$ cat config.mk
export PLATFORM = asap7
export DESIGN_NAME = pipe_stage_buf_flat
export DESIGN_NICKNAME = d
export VERILOG_FILES = /design/src/rtl/pipe_pkg.sv /design/src/rtl/pipe_stage_buf_if.sv /design/src/rtl/pipe_slot.sv /design/src/rtl/pipe_stage_buf.sv /design/src/flat_wrapper.sv
export SDC_FILE = /design/constraint.sdc
export NUM_CORES = 1
export LEC_CHECK = 0
export BUFFER_PORTS_ARGS = -buffer_cell BUFx2_ASAP7_75t_R
export CORE_UTILIZATION = 51
export CORNER = WC
export CTS_CLUSTER_DIAMETER = 8
export CTS_CLUSTER_SIZE = 16
export DETAILED_ROUTE_END_ITERATION = 16
export GPL_ROUTABILITY_DRIVEN = 0
export PLACE_DENSITY = 0.85
export SYNTH_ARGS = -nofsm -noshare
export SYNTH_HDL_FRONTEND = slang
export SYNTH_SLANG_ARGS = --single-unit
$ cat constraint.sdc
# times in ps, capacitances in fF
create_clock -name CLK -period 400 [get_ports CLK]
set_clock_uncertainty 15 [all_clocks]
set_input_delay 80 -clock CLK [delete_from_list [all_inputs] [get_ports CLK]]
set_output_delay 80 -clock CLK [all_outputs]
set_load 2 [all_outputs]
$ cat src/rtl/pipe_pkg.sv
// Shared definitions for pipeline-stage buffers: control bundle layout,
// ALU opcodes and the bubble (NOP) control word.
package pipe_pkg;

  localparam int CTRL_W     = 13;
  localparam int DATA_W     = 96;

  localparam int W_RF_LSB   = 0;
  localparam int W_RF_W     = 3;
  localparam int W_RB_LSB   = 3;
  localparam int S_MXRB_LSB = 4;
  localparam int S_MXRB_W   = 2;
  localparam int W_DM_LSB   = 6;
  localparam int OP_ALU_LSB = 7;
  localparam int OP_ALU_W   = 5;
  localparam int S_MXSE_LSB = 12;

  typedef enum logic [OP_ALU_W-1:0] {
    ALU_ADD   = 5'b00000,
    ALU_SUB   = 5'b00001,
    ALU_AND   = 5'b00010,
    ALU_OR    = 5'b00011,
    ALU_XOR   = 5'b00100,
    ALU_SLT   = 5'b00101,
    ALU_PASSA = 5'b10010,
    ALU_PASSB = 5'b10011
  } op_alu_e;

  typedef struct packed {
    logic                s_mxse;
    op_alu_e             op_alu;
    logic                w_dm;
    logic [S_MXRB_W-1:0] s_mxrb;
    logic                w_rb;
    logic [W_RF_W-1:0]   w_rf;
  } ctrl_t;

  // Bubble: sign-extend select, ALU passes B, no architectural writes.
  localparam logic [CTRL_W-1:0] CTRL_NOP_DEF =
    {1'b1, ALU_PASSB, 1'b0, 2'b00, 1'b0, 3'b000};

endpackage

$ cat src/rtl/pipe_stage_buf_if.sv
// Ready/valid handshake bundle between two pipeline stages.
interface pipe_stage_buf_if #(
  parameter int CTRL_W = 13,
  parameter int DATA_W = 96
);
  logic              in_valid;
  logic              in_ready;
  logic [CTRL_W-1:0] in_ctrl;
  logic [DATA_W-1:0] in_data;
  logic              out_valid;
  logic              out_ready;
  logic [CTRL_W-1:0] out_ctrl;
  logic [DATA_W-1:0] out_data;

  modport slave (
    input  in_valid, in_ctrl, in_data, out_ready,
    output in_ready, out_valid, out_ctrl, out_data
  );

  modport master (
    output in_valid, in_ctrl, in_data, out_ready,
    input  in_ready, out_valid, out_ctrl, out_data
  );
endinterface

$ cat src/rtl/pipe_slot.sv
// One buffer entry: valid bit plus control/data payload, with load and clear.
module pipe_slot
  import pipe_pkg::*;
#(
  parameter int CTRL_W = 13,
  parameter int DATA_W = 96
) (
  input  logic              i_clk,
  input  logic              i_rst,
  input  logic              i_clr,
  input  logic              i_load,
  input  logic [CTRL_W-1:0] i_ctrl,
  input  logic [DATA_W-1:0] i_data,
  output logic              o_valid,
  output logic [CTRL_W-1:0] o_ctrl,
  output logic [DATA_W-1:0] o_data
);
  logic              r_valid;
  logic [CTRL_W-1:0] r_ctrl;
  logic [DATA_W-1:0] r_data;

  // Clear wins over load so a flush can never be overridden by a capture.
  always_ff @(posedge i_clk) begin
    if (i_rst) begin
      r_valid <= 1'b0;
      r_ctrl  <= '0;
      r_data  <= '0;
    end else if (i_clr) begin
      r_valid <= 1'b0;
    end else if (i_load) begin
      r_valid <= 1'b1;
      r_ctrl  <= i_ctrl;
      r_data  <= i_data;
    end
  end

  assign o_valid = r_valid;
  assign o_ctrl  = r_ctrl;
  assign o_data  = r_data;
endmodule

$ cat src/rtl/pipe_stage_buf.sv
// Two-entry skid buffer between pipeline stages with flush, NOP insertion on
// bubbles and a saturating back-pressure counter.
module pipe_stage_buf
  import pipe_pkg::*;
#(
  parameter int                DATA_W   = 96,
  parameter int                CTRL_W   = 13,
  parameter logic [CTRL_W-1:0] CTRL_NOP = CTRL_W'(CTRL_NOP_DEF),
  parameter int                CNT_W    = 16
) (
  input  logic                 CLK,
  input  logic                 RESET,
  input  logic                 FLUSH,
  pipe_stage_buf_if.slave      bus,
  output logic [CNT_W-1:0]     stall_cnt
);
  logic              w_main_v, w_skid_v;
  logic [CTRL_W-1:0] w_main_ctrl, w_skid_ctrl, w_main_ctrl_d;
  logic [DATA_W-1:0] w_main_data, w_skid_data, w_main_data_d;
  logic              w_in_xfer, w_out_xfer;
  logic              w_main_load, w_main_clr, w_skid_load, w_skid_clr;
  logic [CNT_W-1:0]  r_stall_cnt;

  // in_ready is derived only from the skid valid register.
  assign w_in_xfer  = bus.in_valid & ~w_skid_v;
  assign w_out_xfer = w_main_v & bus.out_ready;

  // When the skid holds an entry it always refills main first, keeping order.
  assign w_main_load   = ~FLUSH & (w_skid_v ? w_out_xfer
                                            : (w_in_xfer & (~w_main_v | w_out_xfer)));
  assign w_main_clr    = FLUSH | (w_out_xfer & ~w_skid_v & ~w_in_xfer);
  assign w_skid_load   = ~FLUSH & w_in_xfer & w_main_v & ~w_out_xfer;
  assign w_skid_clr    = FLUSH | (w_skid_v & w_out_xfer);
  assign w_main_ctrl_d = w_skid_v ? w_skid_ctrl : bus.in_ctrl;
  assign w_main_data_d = w_skid_v ? w_skid_data : bus.in_data;

  pipe_slot #(.CTRL_W(CTRL_W), .DATA_W(DATA_W)) u_main (
    .i_clk   (CLK),
    .i_rst   (RESET),
    .i_clr   (w_main_clr),
    .i_load  (w_main_load),
    .i_ctrl  (w_main_ctrl_d),
    .i_data  (w_main_data_d),
    .o_valid (w_main_v),
    .o_ctrl  (w_main_ctrl),
    .o_data  (w_main_data)
  );

  pipe_slot #(.CTRL_W(CTRL_W), .DATA_W(DATA_W)) u_skid (
    .i_clk   (CLK),
    .i_rst   (RESET),
    .i_clr   (w_skid_clr),
    .i_load  (w_skid_load),
    .i_ctrl  (bus.in_ctrl),
    .i_data  (bus.in_data),
    .o_valid (w_skid_v),
    .o_ctrl  (w_skid_ctrl),
    .o_data  (w_skid_data)
  );

  always_ff @(posedge CLK) begin
    if (RESET)
      r_stall_cnt <= '0;
    else if (w_main_v && !bus.out_ready && !(&r_stall_cnt))
      r_stall_cnt <= r_stall_cnt + 1'b1;
  end

  assign bus.in_ready  = ~w_skid_v;
  assign bus.out_valid = w_main_v;
  assign bus.out_ctrl  = w_main_v ? w_main_ctrl : CTRL_NOP;
  assign bus.out_data  = w_main_v ? w_main_data : '0;
  assign stall_cnt     = r_stall_cnt;
endmodule

$ cat src/flat_wrapper.sv
// flat-port wrapper written by rule: the top's interface ports become plain ports
module pipe_stage_buf_flat import pipe_pkg::*;
#(
  parameter int                DATA_W   = 96,
  parameter int                CTRL_W   = 13,
  parameter logic [CTRL_W-1:0] CTRL_NOP = CTRL_W'(CTRL_NOP_DEF),
  parameter int                CNT_W    = 16
)
  (CLK, RESET, FLUSH, stall_cnt, bus_in_valid, bus_in_ctrl, bus_in_data, bus_out_ready, bus_in_ready, bus_out_valid, bus_out_ctrl, bus_out_data);
  pipe_stage_buf_if #(.CTRL_W(CTRL_W), .DATA_W(DATA_W)) bus_i ();
  input  logic CLK;
  input  logic RESET;
  input  logic FLUSH;
  output logic [CNT_W-1:0] stall_cnt;
  input wire logic [$bits(bus_i.in_valid)-1:0] bus_in_valid;
  input wire logic [$bits(bus_i.in_ctrl)-1:0] bus_in_ctrl;
  input wire logic [$bits(bus_i.in_data)-1:0] bus_in_data;
  input wire logic [$bits(bus_i.out_ready)-1:0] bus_out_ready;
  output wire logic [$bits(bus_i.in_ready)-1:0] bus_in_ready;
  output wire logic [$bits(bus_i.out_valid)-1:0] bus_out_valid;
  output wire logic [$bits(bus_i.out_ctrl)-1:0] bus_out_ctrl;
  output wire logic [$bits(bus_i.out_data)-1:0] bus_out_data;
  assign bus_i.in_valid = bus_in_valid;
  assign bus_i.in_ctrl = bus_in_ctrl;
  assign bus_i.in_data = bus_in_data;
  assign bus_i.out_ready = bus_out_ready;
  assign bus_in_ready = bus_i.in_ready;
  assign bus_out_valid = bus_i.out_valid;
  assign bus_out_ctrl = bus_i.out_ctrl;
  assign bus_out_data = bus_i.out_data;
  pipe_stage_buf #(.DATA_W(DATA_W), .CTRL_W(CTRL_W), .CTRL_NOP(CTRL_NOP), .CNT_W(CNT_W)) u_core (.CLK(CLK), .RESET(RESET), .FLUSH(FLUSH), .bus(bus_i), .stall_cnt(stall_cnt));
endmodule
==> key figures, run 1 <==
Status
  – Status: finished with violations
  – Failing checks: setup timing

Timing
  – Fin crit share: 130%
  – Fmax achieved: between 1500 and 2000 MHz
  – Final Hold Slack: 6.99 ps
  – Unrepaired setup endpoints after global routing: yes
  – Setup slack after layout: -120 ps
  – Slew Limit Fails: 0
  – Setup violations, final: about 350
  – Worst-Margin Slew: between 200 and 250 ps
  – Min cycle time layout: about 520 ps
  – Rel. slew slack: 24.3%
  – Hold Fails Final Rpt: 0

Clock network
  – CTS tree: built
  – Worst-skew pair later-pin latency: 136 ps
  – Root Driver: BUFx4
  – Clock Pin Slew Worst Setup and Hold Paths: around 31 ps
  – CTS Buffer Depth: 3
  – CTS buffer count: 18
  – H-tree depth: 1
  – TritonCTS sink count: about 240

Critical path
  – Worst R2R Path Depth: 7
  – Worst Path Max Fanout: 7
  – Required @ worst endpoint: a little over 300 ps
  – Crit end category: output pin
  – Critical path startpoint category: register
  – Worst setup path class: reg2out
  – CP Data Arrival Time: around 430 ps
  – Reg2reg start: u_core.u_main.o_valid
  – R2R Setup Slk: -69 ps
  – CP startpoint: u_core.u_main.o_valid
  – Crit path to: bus_out_data[47]
  – Critical R2R Capture: u_core.u_main.o_data[41]

Detailed routing
  – Post-DRT Antenna Nets: 0
  – DR iter-0 viols: a little under 300
  – Vias per cell: 7.68
  – Initial DRT Pass Iterations: 4
  – WL/cell: 2.57 um
  – Final WL: 4.35 mm
  – Vias: between 10,000 and 15,000
  – # DRC: 0

Pwr
  – Net Switching: roughly 0.28 mW
  – Clk network pwr share: 28.1%
  – P_leak: around 3400 nW
  – Comb pwr share: 16.4%
  – PwrDens: 4890 mW/mm^2
  – Seq pwr share: between 50% and 60%
  – Int Pwr: 0.805 mW
  – Peak supply drop: approximately 0.002 V
  – Sw frac: around 26%

Yosys
  – Seq cells post-synth: around 240
  – Synth Warn #: 1
  – Post-synthesis instance area: roughly 170 sq um
  – Synth cell count leaders: DFFHQNx1 (236), NAND2x1 (225), OA211x2 (220)
  – Top area cells in the synthesized netlist: DFFHQNx1 (41%), OA211x2 (15%), NAND2x1 (12%)
  – Post-synth top area share: around two fifths
  – Yosys top cell by area: DFFHQNx1
  – Unique cell type count in the Yosys netlist: 26
  – Syn Inst Count: 1,206
  – Synth Net Count: about 1,300
  – Main synth FF type: DFFHQNx1
  – Average cell area after synthesis: ~0.14 sq um
  – Seq/Total Area, Yosys: ~41%
  – Ys async rst share: 0%
  – Most common cell in the netlist: DFFHQNx1

Floorplanning
  – Die ar.: a little over 400 sq um
  – # rows: between 60 and 70
  – Die extent in x: approximately 20 um
  – I/O pin count: roughly 240
  – Initial Util: between 50% and 60%
  – Die Y: 20.1 um
  – Core ar.: around 320 sq um

Final layout
  – Diodes inserted: 0
  – Fraction of layout cells with a size suffix above 1: between 50% and 60%
  – Synth-to-Final Area Change: 32.5%
  – Final instance area: between 200 and 250 sq um
  – Core Util, Final: between 60 and 70%
  – # nets final: 1,667

Global route
  – Grt ovf: 0
  – First-pass GRT wire length: ~6.3 mm
  – GRT Total Usage: a little under an eighth
  – Number of global-route vias before repair: between 10,000 and 15,000
  – Largest net degree at the start of global routing: between 70 and 80

Job
  – MaxCap Viol Count: 0

Placement
  – DP Area: 182 sq um
  – Detailed Place HPWL: 2.41 mm
  – I/O Buffers: 240

Min path
  – Hold WC Path Type: in2reg
-- sequential cells by signal, indices dropped and copies added (netlist names) --
name / count
u_core.u_main.o_data: 96
u_core.u_skid.o_data: 96
u_core.stall_cnt: 16
u_core.u_main.o_ctrl: 13
u_core.u_skid.o_ctrl: 13
u_core.u_main.o_valid: 1
u_core.u_skid.o_valid: 1
-- through the flow --
step	instances	setup TNS (ps)	worst slack [ps]	power, mW
6_report	1691	-24434	-120	1.09
5_1_grt	1691	-28291	-135	1.11
4_1_cts	1610	-22230	-118	1.07
3_5_place_dp	1440	-1537	-18.8	0.739
3_3_place_gp	1440	-966	-11.4	0.737
2_1_floorplan	1206	-2468	-29.9	0.701
-- placed cells by master, fill, tap and decap left out, types with 3 or more instances in the layout --
| cell | Yosys | routed |
|---|---|---|
| BUFx2 | 190 | 341 |
| DFFHQNx1 | 236 | 234 |
| OA211x2 | 220 | 220 |
| NAND2x1 | 225 | 217 |
| BUFx6f | 5 | 137 |
| AOI211x1 | 111 | 111 |
| NOR2x2 | 0 | 94 |
| BUFx3 | 28 | 39 |
| BUFx12f | 0 | 34 |
| NOR2x1 | 112 | 18 |
| BUFx8 | 0 | 16 |
| AO21x1 | 12 | 12 |
| NAND2x2 | 1 | 9 |
| AND3x1 | 8 | 8 |
| OR4x1 | 7 | 7 |
| AOI21x1 | 7 | 7 |
| INVx1 | 18 | 6 |
| INVx2 | 0 | 5 |
| BUFx4f | 1 | 5 |
| INVx3 | 0 | 4 |
| OR2x2 | 4 | 4 |
| BUFx4 | 0 | 4 |
| OR3x1 | 4 | 3 |
| NOR3x1 | 3 | 3 |
-- kinds of logic (layout without fill, tap and decap cells) --
kind of cell / after synthesis / in the layout / share of synthesized area (%)
AND/OR/NAND/NOR: 374 / 374 / 19.9
flip-flops: 236 / 236 / 41.0
buffers and inverters: 242 / 595 / 10.7
AO/OA/AOI/OAI: 354 / 354 / 28.4
-- timing repair --
action | in CTS | in global routing
hold buffers | 115 | 66
setup buffers | 21 | 11
gates resized for setup | 389 | 59
cloned | 9 | 5
pin swaps | 1 | 5
endpoints found under the hold margin | 223 | 66
endpoints found under the setup margin | 324 | 360
-- area by class of cell --
cell class | instances | area [sq um]
inverters | 18 | 1.14
clock buffers | 26 | 3.70
fillers | 1140 | 100
well taps | 132 | 3.85
flip-flops and latches | 236 | 68.9
multi-input cells | 728 | 87.3
repair buffers | 551 | 57.5
-- power groups by stage --
stage                     Sequential [mW]  Combinational [mW]  Clock, mW
final                               0.604               0.178      0.306
after floorplan                     0.614              0.0871          0
after detailed placement            0.616               0.122          0
after global placement              0.616               0.121          0
after global routing                0.604               0.185      0.322
after CTS                           0.602               0.161      0.305
-- worst max-delay path, stage by stage (launching register included) --
cell and delay (ps):
DFFHQNx3 119, BUFx12f 43, BUFx12f 31, BUFx12f 37
NOR2x2 19, BUFx6f 29
-- per-layer routing --
metal / vias to the layer above / routed length, um / track usage [%]
M1: 4808 / - / -
M7: - / 0 / 0
M4: 191 / 474 / 2.56
M6: 0 / 0 / 0
M3: 976 / 2280 / 25.7
M2: 7020 / 1420 / 25.8
M5: 0 / 174 / 3.13
-- how the worst min path moves through the flow --
stage	end	slack, ps	depth (start not counted)	start
2_1_floorplan	u_core.stall_cnt[15]	66	1	u_core.stall_cnt[15]
3_3_place_gp	u_core.u_main.o_data[41]	72	1	u_core.u_main.o_data[41]
3_5_place_dp	u_core.u_main.o_ctrl[0]	71	1	u_core.u_main.o_ctrl[0]
4_1_cts	u_core.u_skid.o_data[21]	0.7	3	bus_in_data[21]
5_1_grt	u_core.u_skid.o_data[86]	-2	3	bus_in_data[86]
6_report	u_core.u_skid.o_data[75]	7	3	bus_in_data[75]
Note: power is estimated with default switching activity, not from simulation.
==> inputs of run 2 (changes only) <==
--- a/config.mk
+++ b/config.mk
@@ -6,6 +6,7 @@
 export NUM_CORES = 1
 export LEC_CHECK = 0
 export BUFFER_PORTS_ARGS = -buffer_cell BUFx2_ASAP7_75t_R
+export CAP_MARGIN = 15
 export CORE_UTILIZATION = 51
 export CORNER = WC
 export CTS_CLUSTER_DIAMETER = 8
@@ -13,6 +14,7 @@
 export DETAILED_ROUTE_END_ITERATION = 16
 export GPL_ROUTABILITY_DRIVEN = 0
 export PLACE_DENSITY = 0.85
+export REMOVE_ABC_BUFFERS = 1
 export SYNTH_ARGS = -nofsm -noshare
 export SYNTH_HDL_FRONTEND = slang
 export SYNTH_SLANG_ARGS = --single-unit
==> key figures, run 2 (same netlist as run 1, synthesis figures left out) <==
Clock network
  – Worst-skew pair later-pin latency: 136 ps (about the same)
  – H-tree depth: 1 (unchanged)
  – CTS tree: built
  – Clock Pin Slew Worst Setup and Hold Paths: 31 ps (about the same)
  – CTS buffer count: 18 (unchanged)
  – TritonCTS sink count: 236 (unchanged)
  – CTS Buffer Depth: 3 (unchanged)
  – Root Driver: BUFx4

Pwr
  – Clk network pwr share: 27.3% (-0.8 points)
  – Sw frac: 25.5% (-0.19 points)
  – P_leak: 3320 nW (-2.5%)
  – Seq pwr share: 55.9% (+0.4 points)
  – Int Pwr: 0.799 mW (-0.76%)
  – Peak supply drop: 0.00216 V (+7.0%)
  – Total power: 1.08 mW (-1.0%)
  – Comb pwr share: 16.8% (+0.4 points)
  – PwrDens: 4880 mW/mm^2 (-0.22%)
  – Net Switching: 0.275 mW (-1.7%)

Detailed routing
  – Final WL: 4.40 mm (+1.1%)
  – # DRC: 0 (unchanged)
  – Vias per cell: 7.78 (+1.2%)
  – WL/cell: 2.58 um (+0.39%)
  – Initial DRT Pass Iterations: 4 (unchanged)
  – Post-DRT Antenna Nets: 0 (unchanged)
  – Vias: 13,200 (+1.9%)
  – DR iter-0 viols: 315 (+7.1%)

Min path
  – Hold WC Path Type: in2reg

Critical path
  – Worst setup path class: reg2out
  – Crit end category: output pin
  – Required @ worst endpoint: 305 ps (about the same)
  – CP Data Arrival Time: 418 ps (-8 ps)
  – Critical path startpoint category: register
  – Worst Path Max Fanout: 7 (unchanged)

Timing
  – Min cycle time layout: 513 ps (-7.80 ps)
  – Unrepaired setup endpoints after global routing: yes
  – Fmax achieved: 1950 MHz (+1.5%)
  – Hold Fails Final Rpt: 0 (unchanged)
  – Rel. slew slack: 25.1% (+0.79 points)
  – Slew Limit Fails: 0 (unchanged)
  – Setup slack after layout: -113 ps (+7.80 ps)
  – Fin crit share: 128% (-2.0 points)
  – Final Hold Slack: 6.03 ps (-0.964 ps)
  – Worst-Margin Slew: 240 ps (-2.53 ps)
  – Setup violations, final: 343 (-0.58%)

Final layout
  – # nets final: 1,683 (+0.96%)
  – Diodes inserted: 0 (unchanged)
  – Final instance area: 221 sq um (-0.79%)
  – Fraction of layout cells with a size suffix above 1: 57.6% (-1.8 points)
  – Area of the multi-input gates: 85.3 sq um (-2.3%)
  – Non-filler instance count after layout: 1,703 (+0.71%)
  – Fillers: 1,154 (+1.2%)
  – FF/Latch Area: 68.9 sq um (unchanged)
  – Synth-to-Final Area Change: 31.4%
  – Leading cell type in the layout, fill and taps excluded: BUFx2
  – Most frequent cells in the layout: BUFx2 (346), DFFHQNx1 (234), NAND2x1 (225)

Job
  – MaxCap Viol Count: 0 (unchanged)

Floorplanning
  – Core ar.: 322 sq um (unchanged)
  – Initial Util: 52.1% (unchanged)
  – Die Y: 20.1 um (unchanged)
  – Die extent in x: 20.1 um (unchanged)
  – Die ar.: 406 sq um (unchanged)
  – # rows: 66 (unchanged)
  – I/O pin count: 241 (unchanged)

Global route
  – GRT Total Usage: 11.4% (-0.43 points)
  – First-pass GRT wire length: 6.14 mm (-2.9%)
  – Grt ovf: 0 (unchanged)
  – Largest net degree at the start of global routing: 66 (-12%)
  – Number of global-route vias before repair: 11,700 (-2.7%)

Placement
  – Setup WS pre-CTS: -27.7 ps (-8.89 ps)
  – Placed cell count: 1,420 (-1.4%)
  – DP Area: 180 sq um (-1.6%)
  – Detailed Place HPWL: 2.33 mm (-3.5%)
  – I/O Buffers: 240 (unchanged)

Status
  – Failing checks: setup timing
  – Status: finished with violations
==> run 2: cell count changes in the layout (fill, tap and decap cells not counted), moves of 3 or more <==
cell,before,now
BUFx2,341,346
BUFx3,39,67
BUFx4,4,7
BUFx6f,137,106
INVx1,6,3
INVx2,5,8
NAND2x1,217,225
NAND2x2,9,1
NOR2x1,18,49
NOR2x2,94,63
==> run 2: worst paths after layout <==
kind                                              start                       end  slack (ps)  cells after the start
worst max-delay path              u_core.u_main.o_valid          bus_out_data[66]        -113                      4
worst max register to register    u_core.u_main.o_valid   u_core.u_skid.o_ctrl[5]         -98                      8
worst min-delay path                    bus_in_ctrl[11]  u_core.u_skid.o_ctrl[11]           6                      3
worst min register to register  u_core.u_main.o_data[2]   u_core.u_main.o_data[2]          72                      1
==> run 2: repair_timing <==
action                                  CTS  global route
gates cloned                             12            12
pin swaps                                15             7
hold buffers                            116            67
endpoints found under the setup margin  341           357
setup buffers                            19            41
resized for setup                       328           122
hold endpoints to repair                221            67
==> run 2: layout make-up <==
cell class                 instances  share of cell area, %
clock buffer                      22                   1.53
inverter                          18                  0.549
multi-input combinational        729                   38.7
sequential                       236                   31.2
tap                              132                   1.74
timing repair buffer             566                   26.3
==> run 2: power by group through the flow <==
stage                     Combinational [mW]  Sequential, mW  Clock, mW
after global routing                   0.188           0.603      0.308
after detailed placement               0.118           0.617          0
final                                  0.181           0.602      0.294
after floorplan                       0.0791           0.621          0
after global placement                 0.117           0.617          0
after CTS                              0.155           0.601      0.294
==> run 2: worst max-delay path: stages (launching register included) <==
cell and delay, ps:
DFFHQNx3 128, BUFx12f 46, BUFx16f 35, NOR2x2 26, BUFx6f 30
==> run 2: metrics by stage <==
| step | setup TNS, ps | utilization (%) |
|---|---|---|
| after floorplan | -519517 | - |
| after global placement | -2421 | 55.7 |
| after detailed placement | -3974 | 55.7 |
| after CTS | -26161 | 64.2 |
| after global routing | -32816 | 68.4 |
| final | -29484 | 68.4 |
==> run 2: metal layers <==
layer / GRT usage, % / vias to the layer above / wire, um
M3: 23.1 / 1028 / 2190
M2: 27.0 / 7221 / 1550
M1: - / 4838 / -
M4: 2.83 / 158 / 499
M6: 0 / 0 / 0
M5: 2.53 / 0 / 154
M7: 0 / - / 0
